This design was run with a modified .lib file in place of the original IHP SG13G2 PDK's. Gate delays, capacitances and power were changed (see the excerpt below), so these are not the results of the original IHP SG13G2. The PDK's .lef, .gds and wire RC files are unchanged.

==> config.mk <==
export PLATFORM = ihp-sg13g2
export DESIGN_NAME = spi_slave_regif
export DESIGN_NICKNAME = d
export VERILOG_FILES = /design/src/rtl/spi_slave_regif.sv
export SDC_FILE = /design/constraint.sdc
export NUM_CORES = 1
export LEC_CHECK = 0
export BUFFER_PORTS_ARGS = -buffer_cell sg13g2_buf_2
export CAP_MARGIN = 20
export CORE_MARGIN = 25
export CORE_UTILIZATION = 40
export DETAILED_ROUTE_END_ITERATION = 8
export LIB_FILES = /design/modified/sg13g2_stdcell_typ_1p20V_25C.lib
export PLACE_DENSITY_LB_ADDON = 0.1
export SLEW_MARGIN = 15
export SYNTH_ARGS = -nofsm -noshare
export SYNTH_HDL_FRONTEND = slang
export SYNTH_SLANG_ARGS = --single-unit
==> constraint.sdc <==
create_clock -name osc_clk -period 2.9 [get_ports osc_clk]
set_input_delay 0.58 -clock osc_clk [delete_from_list [all_inputs] [get_ports osc_clk]]
set_output_delay 0.58 -clock osc_clk [all_outputs]
set_load 0.01 [all_outputs]
==> src/rtl/spi_slave_regif.sv <==
// SPI mode-0 target that turns 16-bit master frames into register-file read/write strobes.
// Optional feature: define SPI_SLAVE_STATUS_EN to shift the status byte out during the command byte.
module spi_slave_regif #(
   parameter int unsigned ADDR_W      = 7,
   parameter int unsigned DATA_W      = 8,
   parameter int unsigned SYNC_STAGES = 2
) (
   input  logic              osc_clk,
   input  logic              rst,
   input  logic              spi_clk,
   input  logic              spi_cs_INV,
   input  logic              spi_mosi,
   output logic              spi_miso,
   output logic              spi_miso_oe,
   output logic              wr_stb,
   output logic [ADDR_W-1:0] wr_addr,
   output logic [DATA_W-1:0] wr_data,
   output logic              rd_stb,
   output logic [ADDR_W-1:0] rd_addr,
   input  logic [DATA_W-1:0] rd_data,
   input  logic [DATA_W-1:0] status,
   output logic              frame_err
);
   localparam int unsigned CMD_W   = 1 + ADDR_W;
   localparam int unsigned FRAME_W = CMD_W + DATA_W;
   localparam int unsigned RX_W    = (CMD_W > DATA_W) ? CMD_W : DATA_W;
   localparam int unsigned CNT_W   = $clog2(FRAME_W + 1);
   localparam int unsigned SYNC_N  = (SYNC_STAGES < 2) ? 2 : SYNC_STAGES;

   typedef enum logic [1:0] {ST_IDLE, ST_CMD, ST_DATA, ST_DONE} state_e;

   state_e              state_q, state_d;
   logic [SYNC_N-1:0]   sclk_sync_q, sclk_sync_d;
   logic [SYNC_N-1:0]   cs_sync_q, cs_sync_d;
   logic [SYNC_N-1:0]   mosi_sync_q, mosi_sync_d;
   logic                sclk_prev_q, sclk_prev_d;
   logic                cs_prev_q, cs_prev_d;
   logic [CNT_W-1:0]    cnt_q, cnt_d;
   logic [RX_W-1:0]     rx_q, rx_d;
   logic [DATA_W-1:0]   tx_q, tx_d;
   logic                is_rd_q, is_rd_d;
   logic [ADDR_W-1:0]   addr_q, addr_d;
   logic [1:0]          rd_dly_q, rd_dly_d;
   logic                err_seen_q, err_seen_d;
   logic                spi_miso_q, spi_miso_d;
   logic                spi_miso_oe_q, spi_miso_oe_d;
   logic                wr_stb_q, wr_stb_d;
   logic [ADDR_W-1:0]   wr_addr_q, wr_addr_d;
   logic [DATA_W-1:0]   wr_data_q, wr_data_d;
   logic                rd_stb_q, rd_stb_d;
   logic [ADDR_W-1:0]   rd_addr_q, rd_addr_d;
   logic                frame_err_q, frame_err_d;

   logic sclk_s, cs_s, mosi_s;
   logic sclk_rise, sclk_fall, cs_fall, cs_rise;

   assign sclk_s    = sclk_sync_q[SYNC_N-1];
   assign cs_s      = cs_sync_q[SYNC_N-1];
   assign mosi_s    = mosi_sync_q[SYNC_N-1];
   assign sclk_rise = sclk_s & ~sclk_prev_q & ~cs_s;
   assign sclk_fall = ~sclk_s & sclk_prev_q & ~cs_s;
   assign cs_fall   = ~cs_s & cs_prev_q;
   assign cs_rise   = cs_s & ~cs_prev_q;

`ifndef SPI_SLAVE_STATUS_EN
   logic unused_status;
   assign unused_status = ^status;
`endif

   // Frame decoder: next-state and registered-output logic
   always_comb begin
      sclk_sync_d   = {sclk_sync_q[SYNC_N-2:0], spi_clk};
      cs_sync_d     = {cs_sync_q[SYNC_N-2:0], spi_cs_INV};
      mosi_sync_d   = {mosi_sync_q[SYNC_N-2:0], spi_mosi};
      sclk_prev_d   = sclk_s;
      cs_prev_d     = cs_s;
      state_d       = state_q;
      cnt_d         = cnt_q;
      rx_d          = rx_q;
      tx_d          = tx_q;
      is_rd_d       = is_rd_q;
      addr_d        = addr_q;
      rd_dly_d      = {rd_dly_q[0], rd_stb_q};
      err_seen_d    = err_seen_q;
      spi_miso_d    = spi_miso_q;
      spi_miso_oe_d = spi_miso_oe_q;
      wr_stb_d      = 1'b0;
      wr_addr_d     = wr_addr_q;
      wr_data_d     = wr_data_q;
      rd_stb_d      = 1'b0;
      rd_addr_d     = rd_addr_q;
      frame_err_d   = 1'b0;

      // Register file answers two cycles after the read strobe
      if (rd_dly_q[1]) tx_d = rd_data;

      case (state_q)
         ST_IDLE: begin
            spi_miso_oe_d = 1'b0;
            spi_miso_d    = 1'b0;
            if (cs_fall) begin
               state_d       = ST_CMD;
               cnt_d         = '0;
               rx_d          = '0;
               err_seen_d    = 1'b0;
               spi_miso_oe_d = 1'b1;
`ifdef SPI_SLAVE_STATUS_EN
               spi_miso_d    = status[DATA_W-1];
               tx_d          = status << 1;
`endif
            end
         end
         ST_CMD: begin
            if (cs_rise) begin
               state_d       = ST_IDLE;
               frame_err_d   = 1'b1;
               spi_miso_oe_d = 1'b0;
               spi_miso_d    = 1'b0;
            end else if (sclk_rise) begin
               rx_d  = {rx_q[RX_W-2:0], mosi_s};
               cnt_d = cnt_q + CNT_W'(1);
               if (cnt_d == CNT_W'(CMD_W)) begin
                  is_rd_d = rx_d[CMD_W-1];
                  addr_d  = rx_d[ADDR_W-1:0];
                  state_d = ST_DATA;
                  if (rx_d[CMD_W-1]) begin
                     rd_stb_d  = 1'b1;
                     rd_addr_d = rx_d[ADDR_W-1:0];
                  end else begin
                     spi_miso_d = 1'b0;
                  end
               end
`ifdef SPI_SLAVE_STATUS_EN
            end else if (sclk_fall) begin
               spi_miso_d = tx_q[DATA_W-1];
               tx_d       = tx_q << 1;
`endif
            end
         end
         ST_DATA: begin
            if (cs_rise) begin
               state_d       = ST_IDLE;
               frame_err_d   = 1'b1;
               spi_miso_oe_d = 1'b0;
               spi_miso_d    = 1'b0;
            end else if (sclk_rise) begin
               rx_d  = {rx_q[RX_W-2:0], mosi_s};
               cnt_d = cnt_q + CNT_W'(1);
               if (cnt_d == CNT_W'(FRAME_W)) begin
                  state_d    = ST_DONE;
                  spi_miso_d = 1'b0;
                  if (!is_rd_q) begin
                     wr_stb_d  = 1'b1;
                     wr_addr_d = addr_q;
                     wr_data_d = rx_d[DATA_W-1:0];
                  end
               end
            end else if (sclk_fall) begin
               if (is_rd_q) begin
                  spi_miso_d = tx_q[DATA_W-1];
                  tx_d       = tx_q << 1;
               end else begin
                  spi_miso_d = 1'b0;
               end
            end
         end
         ST_DONE: begin
            spi_miso_d = 1'b0;
            if (cs_rise) begin
               state_d       = ST_IDLE;
               spi_miso_oe_d = 1'b0;
            end else if (sclk_rise && !err_seen_q) begin
               frame_err_d = 1'b1;
               err_seen_d  = 1'b1;
            end
         end
         default: state_d = ST_IDLE;
      endcase
   end

   // CS chain resets to "asserted" so a CS held low across reset never looks like a fresh frame
   always_ff @(posedge osc_clk) begin
      if (rst) begin
         state_q       <= ST_IDLE;
         sclk_sync_q   <= '0;
         cs_sync_q     <= '0;
         mosi_sync_q   <= '0;
         sclk_prev_q   <= 1'b0;
         cs_prev_q     <= 1'b0;
         cnt_q         <= '0;
         rx_q          <= '0;
         tx_q          <= '0;
         is_rd_q       <= 1'b0;
         addr_q        <= '0;
         rd_dly_q      <= '0;
         err_seen_q    <= 1'b0;
         spi_miso_q    <= 1'b0;
         spi_miso_oe_q <= 1'b0;
         wr_stb_q      <= 1'b0;
         wr_addr_q     <= '0;
         wr_data_q     <= '0;
         rd_stb_q      <= 1'b0;
         rd_addr_q     <= '0;
         frame_err_q   <= 1'b0;
      end else begin
         state_q       <= state_d;
         sclk_sync_q   <= sclk_sync_d;
         cs_sync_q     <= cs_sync_d;
         mosi_sync_q   <= mosi_sync_d;
         sclk_prev_q   <= sclk_prev_d;
         cs_prev_q     <= cs_prev_d;
         cnt_q         <= cnt_d;
         rx_q          <= rx_d;
         tx_q          <= tx_d;
         is_rd_q       <= is_rd_d;
         addr_q        <= addr_d;
         rd_dly_q      <= rd_dly_d;
         err_seen_q    <= err_seen_d;
         spi_miso_q    <= spi_miso_d;
         spi_miso_oe_q <= spi_miso_oe_d;
         wr_stb_q      <= wr_stb_d;
         wr_addr_q     <= wr_addr_d;
         wr_data_q     <= wr_data_d;
         rd_stb_q      <= rd_stb_d;
         rd_addr_q     <= rd_addr_d;
         frame_err_q   <= frame_err_d;
      end
   end

   assign spi_miso    = spi_miso_q;
   assign spi_miso_oe = spi_miso_oe_q;
   assign wr_stb      = wr_stb_q;
   assign wr_addr     = wr_addr_q;
   assign wr_data     = wr_data_q;
   assign rd_stb      = rd_stb_q;
   assign rd_addr     = rd_addr_q;
   assign frame_err   = frame_err_q;

endmodule
==> ihp-sg13g2_excerpts/config.mk <==
# Some lines of ihp-sg13g2/config.mk
# The design's config.mk overrides what is set with ?=.
export DONT_USE_CELLS += \
sg13g2_lgcp_1 \
sg13g2_sighold \
sg13g2_slgcp_1 \
sg13g2_dfrbp_2
export IO_PLACER_V ?= Metal2
export IO_PLACER_H ?= Metal3
export MIN_ROUTING_LAYER    ?= Metal2
export MAX_ROUTING_LAYER    ?= Metal5
==> ihp-sg13g2_excerpts/tech.lef <==
# Some lines of ihp-sg13g2/lef/sg13g2_tech.lef
LAYER Metal1
  TYPE ROUTING ;
  DIRECTION HORIZONTAL ;
  PITCH 0.42 ;
  WIDTH 0.16 ;
END Metal1
LAYER Metal2
  TYPE ROUTING ;
  DIRECTION VERTICAL ;
  PITCH 0.48 ;
  WIDTH 0.20 ;
END Metal2
LAYER Metal3
  TYPE ROUTING ;
  DIRECTION HORIZONTAL ;
  PITCH 0.42 ;
  WIDTH 0.20 ;
END Metal3
LAYER Metal4
  TYPE ROUTING ;
  DIRECTION VERTICAL ;
  PITCH 0.48 ;
  WIDTH 0.20 ;
END Metal4
LAYER Metal5
  TYPE ROUTING ;
  DIRECTION HORIZONTAL ;
  PITCH 0.42 ;
  WIDTH 0.20 ;
END Metal5
# Some lines of ihp-sg13g2/lef/sg13g2_stdcell.lef
SITE CoreSite
  CLASS CORE ;
  SIZE 0.48 BY 3.78 ;
END CoreSite
==> ihp-sg13g2_excerpts/setRC.tcl <==
# Some lines of ihp-sg13g2/setRC.tcl
# Resistance in kohm and capacitance in pF, per um of wire. Final timing uses extracted values instead.
set_layer_rc -layer Metal2 -resistance 2.53519E-03 -capacitance 1.69121E-04
set_layer_rc -layer Metal3 -resistance 1.54329E-03 -capacitance 1.82832E-04
set_layer_rc -layer Metal4 -resistance 6.31424E-04 -capacitance 1.66454E-04
set_layer_rc -layer Metal5 -resistance 6.84051E-04 -capacitance 8.57431E-05
set_wire_rc -signal -resistance 2.07259E-03 -capacitance 1.73072E-04
set_wire_rc -clock -resistance 2.48603E-03 -capacitance 1.44812E-04
==> ihp-sg13g2_excerpts/modified/cells.lib <==
/* modified .lib (not the original values) */
/* An excerpt, not the whole library; the values are the modified ones that the flow read. It holds,
   for a selection of cell families, the type with the most instances after synthesis of the first
   run. Some cells of the worst setup path after synthesis of the first run are included. Some of
   that path's arcs have their delay table, with only the index points near the path's slews and
   loads. The other tables are samples, cut to their first index points. Everything else is left
   out. */
/* /design/modified/sg13g2_stdcell_typ_1p20V_25C.lib (modified) */
library (sg13g2_stdcell_typ_1p20V_25C) {
  delay_model : table_lookup;
  capacitive_load_unit (1,pf);
  leakage_power_unit : "1pW";
  time_unit : "1ns";
  voltage_unit : "1V";
  nom_voltage : 1.2;
  power_lut_template (POWER_7x7ds1) {
    variable_1 : input_transition_time;
    variable_2 : total_output_net_capacitance;
  }
  lu_table_template (TIMING_DELAY_7x7ds1) {
    variable_1 : input_net_transition;
    variable_2 : total_output_net_capacitance;
  }
  power_lut_template (passive_POWER_7x1ds1) {
    variable_1 : input_transition_time;
  }
  cell (sg13g2_a21oi_1) {
    area : 9.072;
    cell_leakage_power : 193.466;
    pin (Y) {
      direction : "output";
      function : "!((A1*A2)+B1)";
      timing () {
        related_pin : "A1";
        timing_sense : negative_unate;
        timing_type : combinational;
        cell_rise (TIMING_DELAY_7x7ds1) {
          index_1 ("0.0186, 0.0966, 0.174");
          index_2 ("0.001, 0.0234, 0.039");
          values ( \
            "0.0567613, 0.216231, 0.325171", \
            "0.0879038, 0.255506, 0.364959", \
            "0.104951, 0.288527, 0.399373" \
          );
        }
      }
    }
    pin (A1) {
      direction : "input";
      capacitance : 0.00217002;
      rise_capacitance : 0.00214986;
      fall_capacitance : 0.00219018;
    }
    pin (A2) {
      direction : "input";
      capacitance : 0.00219563;
      rise_capacitance : 0.00222899;
      fall_capacitance : 0.00216228;
    }
    pin (B1) {
      direction : "input";
      capacitance : 0.00207237;
      rise_capacitance : 0.00212314;
      fall_capacitance : 0.00202161;
    }
  }
  cell (sg13g2_and4_1) {
    area : 14.5152;
    cell_leakage_power : 179.253;
    pin (X) {
      direction : "output";
      function : "(A*B*C*D)";
      timing () {
        related_pin : "D";
        timing_sense : positive_unate;
        timing_type : combinational;
        cell_rise (TIMING_DELAY_7x7ds1) {
          index_1 ("0.0966, 0.174");
          index_2 ("0.001, 0.0234, 0.039");
          values ( \
            "0.2816, 0.421425, 0.497697", \
            "0.316087, 0.457669, 0.533922" \
          );
        }
      }
    }
    pin (A) {
      direction : "input";
      capacitance : 0.00213279;
      rise_capacitance : 0.00212076;
      fall_capacitance : 0.00214483;
    }
    pin (B) {
      direction : "input";
      capacitance : 0.00224621;
      rise_capacitance : 0.00227723;
      fall_capacitance : 0.00221518;
    }
    pin (C) {
      direction : "input";
      capacitance : 0.00224207;
      rise_capacitance : 0.00228147;
      fall_capacitance : 0.00220267;
    }
    pin (D) {
      direction : "input";
      capacitance : 0.00224924;
      rise_capacitance : 0.00229713;
      fall_capacitance : 0.00220133;
    }
  }
  cell (sg13g2_buf_1) {
    area : 7.2576;
    cell_leakage_power : 174.301;
    pin (X) {
      direction : "output";
      function : "A";
      timing () {
        related_pin : "A";
        timing_sense : positive_unate;
        timing_type : combinational;
        cell_fall (TIMING_DELAY_7x7ds1) {
          index_1 ("0.0186, 0.0966");
          index_2 ("0.001, 0.0234, 0.039, 0.0648");
          values ( \
            "0.0721967, 0.147811, 0.1956, 0.27423", \
            "0.117109, 0.194726, 0.242606, 0.321299" \
          );
        }
      }
    }
    pin (A) {
      direction : "input";
      capacitance : 0.00215022;
      rise_capacitance : 0.00217809;
      fall_capacitance : 0.00212235;
    }
  }
  cell (sg13g2_dfrbpq_1) {
    area : 48.9888;
    cell_leakage_power : 648.355;
    pin (Q) {
      direction : "output";
      function : "IQ";
      timing () {
        related_pin : "CLK";
        timing_sense : non_unate;
        timing_type : rising_edge;
        cell_rise (TIMING_DELAY_7x7ds1) {
          index_1 ("0.0186, 0.0966");
          index_2 ("0.001, 0.0234, 0.039");
          values ( \
            "0.212584, 0.301316, 0.360226", \
            "0.263681, 0.353195, 0.412262" \
          );
        }
      }
    }
    pin (CLK) {
      direction : "input";
      capacitance : 0.00290816;
      rise_capacitance : 0.00311782;
      fall_capacitance : 0.00266357;
      internal_power () {
        rise_power (passive_POWER_7x1ds1) {
          index_1 ("0.0186, 0.0966, 0.174");
          values ( \
            "0.012041, 0.0116199, 0.0116487" \
          );
        }
      }
    }
    pin (D) {
      direction : "input";
      capacitance : 0.0014906;
      rise_capacitance : 0.00148001;
      fall_capacitance : 0.00150121;
    }
    pin (RESET_B) {
      direction : "input";
      capacitance : 0.00534099;
      rise_capacitance : 0.00535142;
      fall_capacitance : 0.0053323;
    }
    ff (IQ,IQN) {
      clear : "RESET_B'";
      clocked_on : "CLK";
      next_state : "D";
    }
  }
  cell (sg13g2_inv_1) {
    area : 5.4432;
    cell_leakage_power : 63.6332;
    pin (Y) {
      direction : "output";
      function : "!(A)";
      timing () {
        related_pin : "A";
        timing_sense : negative_unate;
        timing_type : combinational;
        cell_rise (TIMING_DELAY_7x7ds1) {
          index_1 ("0.0186, 0.0966");
          index_2 ("0.001, 0.0234, 0.039");
          values ( \
            "0.0228268, 0.0942356, 0.142232", \
            "0.0442151, 0.141391, 0.1913" \
          );
        }
      }
    }
    pin (A) {
      direction : "input";
      capacitance : 0.0029248;
      rise_capacitance : 0.00297758;
      fall_capacitance : 0.00287202;
    }
  }
  cell (sg13g2_mux2_1) {
    area : 18.144;
    cell_leakage_power : 344.875;
    pin (X) {
      direction : "output";
      function : "(!S*A0)+(S*A1)";
      timing () {
        related_pin : "A0";
        timing_sense : positive_unate;
        timing_type : combinational;
        cell_rise (TIMING_DELAY_7x7ds1) {
          index_1 ("0.0186, 0.0966");
          index_2 ("0.001, 0.0234, 0.039");
          values ( \
            "0.130641, 0.247419, 0.320821", \
            "0.189366, 0.306694, 0.380256" \
          );
        }
      }
      internal_power () {
        related_pin : "S";
        rise_power (POWER_7x7ds1) {
          index_1 ("0.0186, 0.0966, 0.174");
          index_2 ("0.001, 0.0234, 0.039");
          values ( \
            "0.0084414, 0.00879535, 0.00882093", \
            "0.00835645, 0.00869246, 0.00874677", \
            "0.00832743, 0.0085976, 0.00865489" \
          );
        }
      }
    }
    pin (A0) {
      direction : "input";
      capacitance : 0.00214102;
      rise_capacitance : 0.00217372;
      fall_capacitance : 0.00210832;
    }
    pin (A1) {
      direction : "input";
      capacitance : 0.00222115;
      rise_capacitance : 0.00225371;
      fall_capacitance : 0.00218859;
    }
    pin (S) {
      direction : "input";
      capacitance : 0.00388874;
      rise_capacitance : 0.00392437;
      fall_capacitance : 0.0038531;
    }
  }
  cell (sg13g2_nand2_1) {
    area : 7.2576;
    cell_leakage_power : 114.556;
    pin (Y) {
      direction : "output";
      function : "!(A*B)";
      timing () {
        related_pin : "A";
        timing_sense : negative_unate;
        timing_type : combinational;
        cell_rise (TIMING_DELAY_7x7ds1) {
          index_1 ("0.0186, 0.0966, 0.174");
          index_2 ("0.001, 0.0234");
          values ( \
            "0.0249898, 0.0955463", \
            "0.0480762, 0.142464", \
            "0.0595972, 0.179639" \
          );
        }
      }
    }
    pin (A) {
      direction : "input";
      capacitance : 0.00225103;
      rise_capacitance : 0.00228356;
      fall_capacitance : 0.00221849;
    }
    pin (B) {
      direction : "input";
      capacitance : 0.00232293;
      rise_capacitance : 0.0024149;
      fall_capacitance : 0.00223096;
    }
  }
  cell (sg13g2_nor2b_1) {
    area : 9.072;
    cell_leakage_power : 195.387;
    pin (Y) {
      direction : "output";
      function : "!(A+!B_N)";
      timing () {
        related_pin : "A";
        timing_sense : negative_unate;
        timing_type : combinational;
        cell_rise (TIMING_DELAY_7x7ds1) {
          index_1 ("0.0966, 0.174, 0.3294");
          index_2 ("0.001, 0.0234");
          values ( \
            "0.0943716, 0.329443", \
            "0.114398, 0.383619", \
            "0.141714, 0.477884" \
          );
        }
      }
      internal_power () {
        related_pin : "B_N";
        rise_power (POWER_7x7ds1) {
          index_1 ("0.0186, 0.0966");
          index_2 ("0.001, 0.0234, 0.039");
          values ( \
            "0.00305609, 0.00317324, 0.00316487", \
            "0.0029863, 0.00313626, 0.00320188" \
          );
        }
      }
    }
    pin (A) {
      direction : "input";
      capacitance : 0.00301118;
      rise_capacitance : 0.0030873;
      fall_capacitance : 0.00293507;
    }
    pin (B_N) {
      direction : "input";
      capacitance : 0.00233391;
      rise_capacitance : 0.00236501;
      fall_capacitance : 0.00230281;
    }
  }
  cell (sg13g2_o21ai_1) {
    area : 9.072;
    cell_leakage_power : 126.64;
    pin (Y) {
      direction : "output";
      function : "!((A1+A2)*B1)";
      timing () {
        related_pin : "A1";
        timing_sense : negative_unate;
        timing_type : combinational;
        cell_rise (TIMING_DELAY_7x7ds1) {
          index_1 ("0.0186, 0.0966");
          index_2 ("0.001, 0.0234, 0.039");
          values ( \
            "0.102267, 0.342149, 0.506406", \
            "0.145883, 0.391729, 0.556418" \
          );
        }
      }
    }
    pin (A1) {
      direction : "input";
      capacitance : 0.00330412;
      rise_capacitance : 0.0033949;
      fall_capacitance : 0.00321334;
    }
    pin (A2) {
      direction : "input";
      capacitance : 0.00327379;
      rise_capacitance : 0.00345699;
      fall_capacitance : 0.00309059;
    }
    pin (B1) {
      direction : "input";
      capacitance : 0.00314544;
      rise_capacitance : 0.00323363;
      fall_capacitance : 0.00305725;
    }
  }
  cell (sg13g2_or4_1) {
    area : 14.5152;
    cell_leakage_power : 160.101;
    pin (X) {
      direction : "output";
      function : "(A+B+C+D)";
      timing () {
        related_pin : "A";
        timing_sense : positive_unate;
        timing_type : combinational;
        cell_rise (TIMING_DELAY_7x7ds1) {
          index_1 ("0.0186, 0.0966, 0.174");
          index_2 ("0.001, 0.0234, 0.039");
          values ( \
            "0.110106, 0.223621, 0.295643", \
            "0.180327, 0.293592, 0.365638", \
            "0.22885, 0.344129, 0.415912" \
          );
        }
      }
    }
    pin (A) {
      direction : "input";
      capacitance : 0.00248434;
      rise_capacitance : 0.00249698;
      fall_capacitance : 0.00247169;
    }
    pin (B) {
      direction : "input";
      capacitance : 0.00239726;
      rise_capacitance : 0.00243096;
      fall_capacitance : 0.00236358;
    }
    pin (C) {
      direction : "input";
      capacitance : 0.00236581;
      rise_capacitance : 0.00241476;
      fall_capacitance : 0.00231688;
    }
    pin (D) {
      direction : "input";
      capacitance : 0.002287;
      rise_capacitance : 0.00238711;
      fall_capacitance : 0.00218689;
    }
  }
  cell (sg13g2_tiehi) {
    area : 7.2576;
    cell_leakage_power : 95.8091;
    pin (L_HI) {
      direction : "output";
      function : "1";
    }
  }
  cell (sg13g2_xnor2_1) {
    area : 14.5152;
    cell_leakage_power : 198.662;
    pin (Y) {
      direction : "output";
      function : "!(A^B)";
      timing () {
        related_pin : "A";
        timing_sense : non_unate;
        timing_type : combinational;
        cell_rise (TIMING_DELAY_7x7ds1) {
          index_1 ("0.0186, 0.0966");
          index_2 ("0.001, 0.0234, 0.039");
          values ( \
            "0.0652753, 0.223698, 0.331616", \
            "0.0983254, 0.2623, 0.370655" \
          );
        }
      }
    }
    pin (A) {
      direction : "input";
      capacitance : 0.00416012;
      rise_capacitance : 0.00418469;
      fall_capacitance : 0.00413556;
    }
    pin (B) {
      direction : "input";
      capacitance : 0.00376535;
      rise_capacitance : 0.00378111;
      fall_capacitance : 0.00374959;
    }
  }
}
# results with the modified .lib
## Word level (Yosys, flattened, before mapping)

Index checks and enable logic that the tools add are counted.

| storage, ports and cells | value |
|---|---|
| bits in registers | 68 |
| logic and storage cells | 121 |
| output and inout bits | 27 |

| operators by class | value |
|---|---|
| $add $sub $neg | 1 |
| eq/ne operators | 19 |
| reductions and logical operators | 17 |
| mux-type cells | 46 |
| bitwise logic cells | 17 |

Operator list:

| kind | count |
|---|---|
| two-way mux 8 bit | 6 |
| two-way mux 7 bit | 3 |
| two-way mux 1 bit | 19 |
| two-way mux 2 bit | 8 |
| two-way mux 5 bit | 3 |
| != test 3 bit (second input constant) | 5 |
| AND reduction 5 bit | 3 |
| one-hot mux 7 bit (2 select lines) | 1 |
| AND reduction 4 bit | 3 |
| inverter 1 bit | 11 |
| != test 2 bit (second input constant) | 5 |
| one-hot mux 5 bit (2 select lines) | 1 |
| OR reduction 5 bit | 2 |
| != test 4 bit (second input constant) | 2 |
| one-hot mux 2 bit (4 select lines) | 1 |
| AND 1 bit | 6 |
| one-hot mux 1 bit (2 select lines) | 3 |
| AND reduction 6 bit | 1 |
| adder 5 x 1 -> 5 bit (second input constant) | 1 |
| equality test 5 x 4 -> 1 bit (second input constant) | 1 |
| equality test 5 bit (second input constant) | 1 |
| equality test 2 bit (second input constant) | 2 |
| != test 2 x 1 -> 1 bit (second input constant) | 2 |
| nonzero test 2 bit | 2 |
| 7 further kinds | 8 |

## Logic depth before layout (Yosys ltp)

Gate-level depths: netlist of the first run.

| logic depth | value |
|---|---|
| depth after elaboration | 7 |
| mapped depth | 7 |
| gate-level depth less buffers | 4 |

## Least setup slack after synthesis of the first run

Ideal clock, no wire load.

| timing | value |
|---|---|
| kind | in2reg |
| from | input port rst |
| to | register rd_stb_q (netlist: rd_stb) |
| buffers on the path | 2 |
| data required time | 2.726 ns |
| stages | 4 |
| slack | 1.359 ns |
| arrival | 1.367 ns |
| path through | buf_1 buf_1 nor2b_1 and4_1 |

| between the ends | value |
|---|---|
| longest elaborated chain between the ends | 1 |

RTL lines:

| what | line | RTL |
|---|---|---|
| start, declared | 9 | `input logic rst,` |
| OR reduction 5 bit (no source line) | -- |  |
| end signal, assigned | 224 | `rd_stb_q <= rd_stb_d;` |
| end, declared | 50 | `logic rd_stb_q, rd_stb_d;` |

Every way passes these cells.
A chain may end at the register's enable or synchronous reset.

## Worst setup path in the final report of the first run

| timing | value |
|---|---|
| from | register cnt_q[0] |
| to | register wr_data_q[5] (netlist: wr_data[5]) |

| between the ends | value |
|---|---|
| longest elaborated chain between the ends | 3 |

RTL lines:

| what | line | RTL |
|---|---|---|
| start, declared | 38 | `logic [CNT_W-1:0] cnt_q, cnt_d;` |
| start signal, assigned | 212 | `cnt_q <= cnt_d;` |
| adder 5 x 1 -> 5 bit | 148 | `cnt_d = cnt_q + CNT_W'(1);` |
| equality test 5 bit | 149 | `if (cnt_d == CNT_W'(FRAME_W)) begin` |
| AND reduction 5 bit (no source line) | -- |  |
| end signal, assigned | 223 | `wr_data_q <= wr_data_d;` |
| end, declared | 49 | `logic [DATA_W-1:0] wr_data_q, wr_data_d;` |

Every way passes these cells.

## Use of the excerpt's cells after synthesis of the first run

Cells by type:

| cell | count | total area (um2) |
|---|---|---|
| dfrbpq_1 | 68 | 3,331.2 |
| nor2b_1 | 53 | 480.8 |
| mux2_1 | 36 | 653.2 |
| a21oi_1 | 13 | 117.9 |
| buf_1 | 13 | 94.3 |
| nand2_1 | 13 | 94.3 |
| o21ai_1 | 12 | 108.9 |
| inv_1 | 11 | 59.9 |
| and4_1 | 2 | 29.0 |
| or4_1 | 2 | 29.0 |
| xnor2_1 | 1 | 14.5 |
| tiehi | 1 | 7.3 |
| other types (21) | 87 | 854.5 |
| all cells | 312 | 5,875.0 |

## Slew, load and delay along the worst setup path after synthesis of the first run

Ideal clock, no wire load.

| launch | value |
|---|---|
| kind | in2reg |
| input arrival | 0.5800 ns |

Arc by arc:

| cell | arc | edges | slew at the input (ns) | load capacitance (pF) | arc delay (ns) |
|---|---|---|---|---|---|
| buf_1 | A to X | fall to fall | 0.0000 | 0.0154 | 0.1096 |
| buf_1 | A to X | fall to fall | 0.0767 | 0.0295 | 0.2016 |
| nor2b_1 | A to Y | fall to rise | 0.1349 | 0.0066 | 0.1678 |
| and4_1 | D to X | rise to rise | 0.1490 | 0.0015 | 0.3080 |

| at the end point | value |
|---|---|
| arrival | 1.3669 ns |
| data required time | 2.7260 ns |
| slack | 1.3590 ns |

# results with the modified .lib
==> impl_results.md, run 1 <==
* Status: complete, but fails checks
* Failing checks: max-fanout violations
* Setup WS pre-CTS at 0.587 ns
* Area Growth Syn to Fin at 20.9%
* Crit Path Class: flop to flop
* Grt total ovfl at 0
* Worst skew pair latency at 0.47 ns
* Crit path top cell by count: nand3_1
* Synth Register Bits at 68
* Final critical-path required period at 2.28 ns
* Leakage at 755 nW
* Post-CTS sizing at 0
* Max transition margin at 77.6%
* Synth Instances at 312
* Effective utilization at floorplan at 41.6%
* DR WL/cell at 21.3 um
* Initial antenna violation count at 0
* Slowest stage cell, crit path: nand3_1
* Routed Antenna Nets at 0
* Num tapcells at 0
* Critical-path maximum fanout at 8
* Post-synthesis sequential area ratio at 56.7%
* Vias/cell at 5.02
* Setup violators final at 0
* Total CTS buffers at 17
* Final WL at 9470 um
* Setup Buffers After CTS at 0
* Detail Placement HPWL at 7070 um
* Buf/Inv on CP at 1
* Worst reg2reg startpoint: cnt_q[0]
* Clock Tree Buf Depth at 2
* Most frequent cells in the layout: dfrbpq_1, tiehi, nor2b_1
* Final instance area at 0.00711 mm^2
* Clock Skew at 0.00725 ns
* Max Cap Viol at 0
* CTS tree: built
* Placed cells at 415
* Core Util, Final at 50.3%
* Mapped Area at 0.00588 mm^2
* Worst min-delay path startpoint: spi_mosi
* Vias in the first global route at 2457
* First DRT Iteration DRCs at 71
* Peak Freq at 438 MHz
* Final #Nets at 455
* Ant diodes at 0
* DRC Markers at 0
* Root Buffer: buf_4
* IO Port Bufs at 39
* DP Area at 0.00665 mm^2
* Slew @ Worst Pin at 0.561 ns
* Pin count of the biggest net entering global routing at 17
* PnR worst setup slack at 0.616 ns
* Global placement routability congestion at 0.487
* Initial DRT Pass Iterations at 4
* Power Density at 290 mW/mm^2
* RSZ-0062 raised after global routing: false
* Hold Path Sink: mosi_sync_q[0]
* Count of different cell masters after synthesis at 33
* Clk sinks at 68
* Worst reg-to-reg path cell count at 5
* # rows at 31
* Slew Viols, Final at 0
* Share of layout cells above drive strength 1 at 14.2%
* Max-fanout violation count at 1
* Primary FF master, synth: dfrbpq_1
* IO Count at 48
* CP peak stage delay at 0.49 ns
* Die area at 0.0293 mm^2
* RR Endpoint: wr_data[5]
* Final hold vios at 0
* Clock Pin Slew Worst Setup and Hold Paths at 0.05 ns
* Die width at 171 um
* Critical path arrival at 2.58 ns
* Gr usage total at 4.75%
* DIE HEIGHT at 171 um
* Core box area at 0.0141 mm^2
* YS warnings at 1
* Critical path launch point type: flop
* Critical Path, Cell by Cell: nand3_1 > nor3_2 > nand3_1 > buf_1 > mux2_1
* Period Utilization, post-route at 78.8%
* Peak VDD IR at 2.60 mV
* Type of destination of the critical path: flop
* First-pass GRT wire length at 15400 um
* CTS Hold Bufs at 0
* Worst hold-check path type: input pin to flop
* Critical Path RT at 3.20 ns
* Non-filler cells, final at 444
* DR vias at 2228
* Syn_area_per_cell at 18.8 um^2
* R2R Setup Slk at 0.62 ns
* Setup_tns at 0 ns
* CP top delay family: simple AND/OR/NAND/NOR gates
* Hold path cells at 2
* CTS H-tree lvls at 4
[flip-flops by register name (all words and copies together) (netlist names), 2 cells and up]
register and count:
rd_addr 7, tx_q 8, cs_sync_q 2, rx_q 7
rd_dly_q 2, addr_q 7, wr_addr 7, wr_data 8
cnt_q 5, state_q 2, mosi_sync_q 2, sclk_sync_q 2
[cell type report]
class | count | area (um^2)
clock buffer | 17 | 392
clock inverter | 12 | 65.3
fill | 829 | 7010
inverter | 12 | 67.1
multi-input combinational | 210 | 2270
sequential | 68 | 3330
tie | 68 | 494
timing repair buffer | 57 | 484
[where the power goes]
| part | switching [mW] | total [mW] | internal [mW] |
|---|---|---|---|
| logic | 0.0277 | 0.0387 | 0.0109 |
| registers | 0.00181 | 1.38 | 1.38 |
| clock network | 0.268 | 0.635 | 0.367 |
| total | 0.297 | 2.06 | 1.76 |
[worst max path at each step]
stage               startpoint         end  slack (ns)  cells past startpoint
global placement      cnt_q[0]  wr_data[6]        0.61                      5
CTS                   cnt_q[0]  wr_data[5]        0.57                      5
global route          cnt_q[0]  wr_addr[6]        0.35                      5
finish                cnt_q[0]  wr_data[5]        0.62                      5
detailed placement    cnt_q[0]  wr_data[2]        0.59                      5
floorplan                  rst      rd_stb        1.36                      4
[worst reg2reg max path: cells and delay by family (launching register included)]
| kind | cells | stage delay (ns) |
|---|---|---|
| flops | 1 | 0.33 |
| mux | 1 | 0.30 |
| buf+inv | 1 | 0.36 |
| simple gates | 3 | 1.13 |
[per-layer routing]
metal | routed length, um | GRT usage [%] | vias up
Metal1 | - | - | 1292
Metal2 | 5200 | 11.7 | 929
Metal3 | 4220 | 7.71 | 7
Metal4 | 44 | 0 | 0
Metal5 | 0 | 0 | -
[through the flow]
stage	hold WS [ns]	power, mW
6_report	0.333	2.06
5_1_grt	0.282	2.12
4_1_cts	0.316	2.08
3_5_place_dp	0.366	1.44
3_3_place_gp	0.366	1.44
2_1_floorplan	0.361	1.43
[synthesized netlist by cell type (all sizes together) (3+ instances only)]
| cell | n | share of area (%) |
|---|---|---|
| dfrbpq | 68 | 57 |
| nor2b | 54 | 8.4 |
| mux2 | 36 | 11 |
| nor2 | 28 | 3.5 |
| buf | 21 | 3.4 |
| nor3 | 15 | 2.7 |
| a21oi | 13 | 2.0 |
| nand2 | 13 | 1.6 |
| inv | 12 | 1.1 |
| o21ai | 12 | 1.9 |
| nand2b | 8 | 1.3 |
| nand3 | 6 | 0.93 |
| nand4 | 4 | 0.74 |
| a221oi | 3 | 0.74 |
| nand3b | 3 | 0.65 |
[cell families after synthesis]
| group | synth area share, % |
|---|---|
| XOR/XNOR | 0.247 |
| AND/OR/NAND/NOR | 21.9 |
| multiplexers | 11.1 |
| buffers and inverters | 4.51 |
| AO/OA/AOI/OAI | 5.40 |
| other | 0.124 |
| flip-flops | 56.7 |
(Power assumes the default switching activity.)
==> inputs of run 2 (changes only) <==
==> constraint.sdc (replaced) <==
create_clock -name osc_clk -period 1.95 [get_ports osc_clk]
set_input_delay 0.39 -clock osc_clk [delete_from_list [all_inputs] [get_ports osc_clk]]
set_output_delay 0.39 -clock osc_clk [all_outputs]
set_load 0.01 [all_outputs]
# results with the modified .lib
==> run 2 against run 1 <==
The flow still finishes with violations (max-fanout violations). Cell area increased by 1.9%. Critical endpoint is now wr_data[2]. Power increased by 49%. First-iteration DRC count increased by 23%. Combinational power increased by 51%.
==> impl_results.md, run 2 (same netlist as run 1, synthesis figures left out) <==
* Status: complete, but fails checks
* Failing checks: max-fanout violations
* Setup violators final at 0 (unchanged)
* Die width at 171 um (unchanged)
* PnR worst setup slack at 0.237 ns (-0.379 ns)
* Peak Freq at 584 MHz (+33%)
* Worst hold-check path type: input pin to flop
* Peak VDD IR at 8.03 mV (+210%)
* Crit Path Class: flop to flop
* DP Area at 0.00676 mm^2 (+1.6%)
* Power Density at 423 mW/mm^2 (+46%)
* DIE HEIGHT at 171 um (unchanged)
* Initial DRT Pass Iterations at 4 (unchanged)
* Max transition margin at 83.0% (+5.4 points)
* Critical path launch point type: flop
* Grt total ovfl at 0 (unchanged)
* Ant diodes at 0 (unchanged)
* Clk sinks at 68 (unchanged)
* Critical-path maximum fanout at 8 (unchanged)
* DR WL/cell at 21.3 um (about the same)
* Worst skew pair latency at 0.46 ns (about the same)
* Total CTS buffers at 17 (unchanged)
* Final hold vios at 0 (unchanged)
* IO Port Bufs at 39 (unchanged)
* Pin count of the biggest net entering global routing at 17 (unchanged)
* Gr usage total at 4.83% (+0.078 points)
* Final #Nets at 470 (+3.3%)
* Die area at 0.0293 mm^2 (unchanged)
* Initial antenna violation count at 0 (unchanged)
* Clock Pin Slew Worst Setup and Hold Paths at 0.05 ns (about the same)
* Final critical-path required period at 1.71 ns (-0.571 ns)
* Vias in the first global route at 2497 (+1.6%)
* First DRT Iteration DRCs at 87 (+23%)
* Max Cap Viol at 0 (unchanged)
* CTS tree: built
* Effective utilization at floorplan at 41.6% (unchanged)
* Area Growth Syn to Fin at 23.2%
* Critical path arrival at 2.01 ns (-0.57 ns)
* Setup_tns at 0 ns (unchanged)
* First-pass GRT wire length at 15700 um (+2.2%)
* Root Buffer: buf_4
* Num tapcells at 0 (unchanged)
* Setup crit start: cs_sync_q[1]
* Share of layout cells above drive strength 1 at 15.3% (+1.1 points)
* Clock Tree Buf Depth at 2 (unchanged)
* Core box area at 0.0141 mm^2 (unchanged)
* Worst min-delay path startpoint: spi_cs_INV
* Period Utilization, post-route at 87.9% (+9.1 points)
* Slew @ Worst Pin at 0.425 ns (-0.135 ns)
* RSZ-0062 raised after global routing: false
* Fillers at 835 (+0.72%)
* CTS H-tree lvls at 4 (unchanged)
* Final instance area at 0.00724 mm^2 (+1.9%)
* Clock Skew at 0.00394 ns (-0.00331 ns)
* DRC Markers at 0 (unchanged)
* Slew Viols, Final at 0 (unchanged)
* Routed Antenna Nets at 0 (unchanged)
* Max-fanout violation count at 1 (unchanged)
* # rows at 31 (unchanged)
* Critical Path RT at 2.24 ns (-0.96 ns)
* Setup WS pre-CTS at 0.0446 ns (-0.542 ns)
* Leakage at 734 nW (-2.7%)
* IO Count at 48 (unchanged)
* CTS Hold Bufs at 0 (unchanged)
* Vias/cell at 5.08 (+1.3%)
* DR vias at 2334 (+4.8%)
* Final WL at 9790 um (+3.4%)
* Detail Placement HPWL at 7200 um (+1.8%)
* Most frequent cells in the layout: dfrbpq_1, tiehi, nor2b_1
* Type of destination of the critical path: flop
* Worst reg2reg startpoint: cs_sync_q[1]
* Global placement routability congestion at 0.485 (-0.39%)
==> run 2: cell count changes in the layout (fill, tap and decap cells not counted), sizes merged <==
| cell | before | now |
|---|---|---|
| buf | 74 | 89 |
==> run 2: power breakdown <==
group | switching [mW] | internal, mW
Sequential | 0.00317 | 2.05
Clock | 0.402 | 0.545
Combinational | 0.0413 | 0.0172
==> run 2: what timing repair did <==
item	4_1_cts	5_1_grt
gates resized for setup	0	2
setup buffers	0	1
endpoints found under the setup margin	0	19
==> run 2: cell type report <==
cell class	instances	area [um^2]	area share (%)
clock buffer	17	392	5.41
sequential	68	3330	46.0
inverter	12	67.1	0.928
multi-input combinational	210	2280	31.5
timing repair buffer	72	608	8.40
tie	68	494	6.82
clock inverter	12	65.3	0.902
==> run 2: through the flow <==
| stage | utilization, % | hold slack, ns | std cells | power (mW) |
|---|---|---|---|---|
| after global placement | 47.9 | 0.366 | 429 | 2.15 |
| after global routing | 51.3 | 0.119 | 459 | 3.16 |
| after detailed placement | 47.9 | 0.368 | 429 | 2.15 |
| after floorplan | - | 0.361 | 379 | 2.13 |
| final | 51.3 | 0.150 | 459 | 3.06 |
| after CTS | 51.1 | 0.136 | 458 | 3.09 |
==> run 2: path summary, 6_finish.rpt <==
| kind | endpoint | depth (start not counted) | slack (ns) |
|---|---|---|---|
| setup / recovery | wr_data[2] | 5 | 0.24 |
| hold / removal | cs_sync_q[0] | 2 | 0.15 |
| setup reg to reg | wr_data[2] | 5 | 0.24 |
| hold reg to reg | mosi_sync_q[1] | 1 | 0.39 |
==> run 2: per-layer routing <==
metal / up-vias / track usage (%) / wire length [um]
Metal5: - / 0 / 0
Metal2: 992 / 11.9 / 5490
Metal4: 0 / 0.0621 / 59
Metal3: 18 / 7.78 / 4240
Metal1: 1324 / - / -
==> run 2: worst max-delay path, stage by stage, from the launching register on <==
cell and delay [ns]:
dfrbpq_1 0.33, buf_1 0.25, nor2_2 0.23, nand3_1 0.21, buf_2 0.25, mux2_1 0.27
==> inputs of run 3 (changes only) <==
--- a/config.mk
+++ b/config.mk
@@ -5,6 +5,7 @@
 export SDC_FILE = /design/constraint.sdc
 export NUM_CORES = 1
 export LEC_CHECK = 0
+export ABC_AREA = 1
 export BUFFER_PORTS_ARGS = -buffer_cell sg13g2_buf_2
 export CAP_MARGIN = 20
 export CORE_MARGIN = 25
==> constraint.sdc (replaced) <==
create_clock -name osc_clk -period 1.95 [get_ports osc_clk]
set_input_delay 0.4875 -clock osc_clk [delete_from_list [all_inputs] [get_ports osc_clk]]
set_output_delay 0.4875 -clock osc_clk [all_outputs]
set_load 0.1 [all_outputs]
# results with the modified .lib
==> run 3 against run 2 <==
The run still ends with max-fanout violations unresolved. Cell area grew 1.3%. Count of clock-buffer cells in the layout unchanged. Synthesized cell count increased by 27%. Largest cell class unchanged.
==> impl_results.md, run 3 <==
* RSZ-0062 raised after global routing: false
* Die width at 172 um (+0.65%)
* DR WL/cell at 17.8 um (-17%)
* Critical path arrival at 1.91 ns (-0.10 ns)
* Period Utilization, post-route at 82.2% (-5.7 points)
* Synth Register Bits at 68 (unchanged)
* CTS tree: built
* Synth top area share at 55.7% (-1.0 points)
* PnR worst setup slack at 0.348 ns (+0.111 ns)
* Failing checks: max-fanout violations
* Gr usage total at 4.70% (-0.13 points)
* CTS Hold Bufs at 0 (unchanged)
* Final #Nets at 554 (+18%)
* CP top delay family: simple AND/OR/NAND/NOR gates
* Pwr Total at 3.34 mW (+8.9%)
* Area Growth Syn to Fin at 22.5%
* Final WL at 9650 um (-1.4%)
* Status: complete, but fails checks
* Initial DRT Pass Iterations at 4 (unchanged)
* Critical Path RT at 2.26 ns (+0.02 ns)
* Worst hold-check path type: input pin to flop
* First-pass GRT wire length at 15600 um (-0.60%)
* Metal3 wire length at 4270 um (+0.80%)
* Mapped Area at 0.00598 mm^2 (+1.9%)
* Clock Tree Buf Depth at 2 (unchanged)
* Routed Antenna Nets at 0 (unchanged)
* Vias in the first global route at 2702 (+8.2%)
* Clock Skew at 0.00744 ns (+0.00350 ns)
* Leading area contributor after synthesis: dfrbpq_1
* Setup Buffers After CTS at 0 (unchanged)
* Setup WS pre-CTS at 0.369 ns (+0.324 ns)
* Global placement routability congestion at 0.456 (-5.8%)
* Dominant cells by area after synthesis: dfrbpq_1, nand2_1, nand3_1
* Max-fanout violation count at 1 (unchanged)
* DR vias at 2588 (+11%)
* DIE HEIGHT at 172 um (+0.65%)
* Primary FF master, synth: dfrbpq_1
* Count leader, synth: nand2_1
* Count of different cell masters after synthesis at 21 (-36%)
* CTS H-tree lvls at 4 (unchanged)
* CP peak stage delay at 0.31 ns (-0.02 ns)
* WL Metal2 at 5340 um (-2.8%)
* # rows at 31 (unchanged)
* Peak Freq at 624 MHz (+6.9%)
* Slew @ Worst Pin at 0.356 ns (-0.0691 ns)
* Core box area at 0.0142 mm^2 (+0.80%)
* Clock Pin Slew Worst Setup and Hold Paths at 0.05 ns (about the same)
* Placed cells at 514 (+20%)
* Wire length on Metal4 at 36 um (-39%)
* Final critical-path required period at 1.60 ns (-0.111 ns)
* Grt total ovfl at 0 (unchanged)
* Detail Placement HPWL at 7390 um (+2.6%)
* Setup_tns at 0 ns (unchanged)
* Share of layout cells above drive strength 1 at 14.7% (-0.52 points)
* Num tapcells at 0 (unchanged)
* Ant diodes at 0 (unchanged)
* Power Density at 455 mW/mm^2 (+7.5%)
* Effective utilization at floorplan at 42.1% (+0.44 points)
* Clk sinks at 68 (unchanged)
* Peak VDD IR at 7.68 mV (-4.3%)
* IO Count at 48 (unchanged)
* Max Cap Viol at 0 (unchanged)
* Synth Instances at 397 (+27%)
* Critical-path maximum fanout at 8 (unchanged)
* Max transition margin at 85.8% (+2.8 points)
* Post-synthesis sequential area ratio at 55.7% (-1.0 points)
* Syn_area_per_cell at 15.1 um^2 (-20%)
* Initial antenna violation count at 0 (unchanged)
* Buf/Inv on CP at 4 (+2)
* Crit Path Class: flop to flop
* Most frequent cells in the layout: inv_1, nand2_1, dfrbpq_1, tiehi, nand3_1
* Die area at 0.0297 mm^2 (+1.3%)
* Worst skew pair latency at 0.47 ns (about the same)
* DRC Markers at 0 (unchanged)
* Setup violators final at 0 (unchanged)
* Non-filler cells, final at 543 (+18%)
* Slew Viols, Final at 0 (unchanged)
* Type of destination of the critical path: flop
* Post-synth top cells: nand2_1, inv_1, dfrbpq_1
* Total CTS buffers at 17 (unchanged)
* Vias/cell at 4.77 (-6.3%)
* Root Buffer: buf_4
* Critical path launch point type: flop
* Leakage at 728 nW (-0.90%)
* Post-CTS sizing at 0 (unchanged)
* Crit path top cell by count: nand3_1
* Pin count of the biggest net entering global routing at 17 (unchanged)
* First DRT Iteration DRCs at 117 (+34%)
* Slowest stage cell, crit path: dfrbpq_1
* YS warnings at 1 (unchanged)
* IO Port Bufs at 39 (unchanged)
* Critical Path, Cell by Cell: inv_4 > nand3_1 > nor2_2 > nand3_1 > buf_2 > buf_1 > nand2b_2 > nand3_1 > inv_1
* Most common cell after layout, fill and taps aside: inv_1
* Final hold vios at 0 (unchanged)
-- run 3: cell types whose count changed in the layout (fill, tap and decap cells not counted), sizes merged, moves of 23 or more --
cell	change
inv	+73
nor2b	-54
nand2	+71
nand3	+54
nor2	-23
mux2	-36
nand2b	+30
-- run 3: kinds of logic after synthesis --
kind of cell	Yosys count	share of synthesized area, %
flops	68	55.7
other cells	1	0.121
simple gates	198	28.9
buf+inv	97	10.3
compound gates	33	5.00
-- run 3: power breakdown --
| part | switching, mW | internal [mW] |
|---|---|---|
| registers | 0.0151 | 2.10 |
| logic | 0.194 | 0.0828 |
| clock network | 0.401 | 0.545 |
| total | 0.609 | 2.73 |
-- run 3: per-layer routing --
layer	track usage (%)	vias up	share of wire, %
Metal3	7.60	10	44
Metal4	0	0	0.37
Metal2	11.6	1077	55
Metal5	0	-	0
Metal1	-	1501	-
-- run 3: area by class of cell --
cell class	count	area, um^2
clock buffer	17	392
inverter	85	481
tie	68	494
sequential	68	3330
clock inverter	12	65.3
multi-input combinational	231	2030
timing repair buffer	62	541
fill	859	6900
-- run 3: worst register-to-register path, delay by kind of cell (launching register included) --
| family | cells | stage delay (ns) |
|---|---|---|
| buffers and inverters | 4 | 0.54 |
| AND/OR/NAND/NOR | 5 | 0.59 |
| flip-flops | 1 | 0.31 |
-- run 3: final timing paths --
kind / startpoint / endpoint / slack, ns / depth (start not counted)
worst min-delay path: spi_cs_INV / cs_sync_q[0] / 0.20 / 3
worst min register to register: rd_dly_q[0] / rd_dly_q[1] / 0.34 / 2
worst max register to register: cs_sync_q[1] / wr_data[2] / 0.35 / 9
worst max-delay path: cs_sync_q[1] / wr_data[2] / 0.35 / 9
-- run 3: through the flow --
stage          hold slack (ns)  utilization [%]  cell area, um^2
3_3_place_gp             0.317             48.3             6870
2_1_floorplan            0.316                -             6470
3_5_place_dp             0.321             48.3             6870
5_1_grt                  0.158             51.5             7330
6_report                 0.204             51.5             7330
4_1_cts                  0.183             51.5             7330
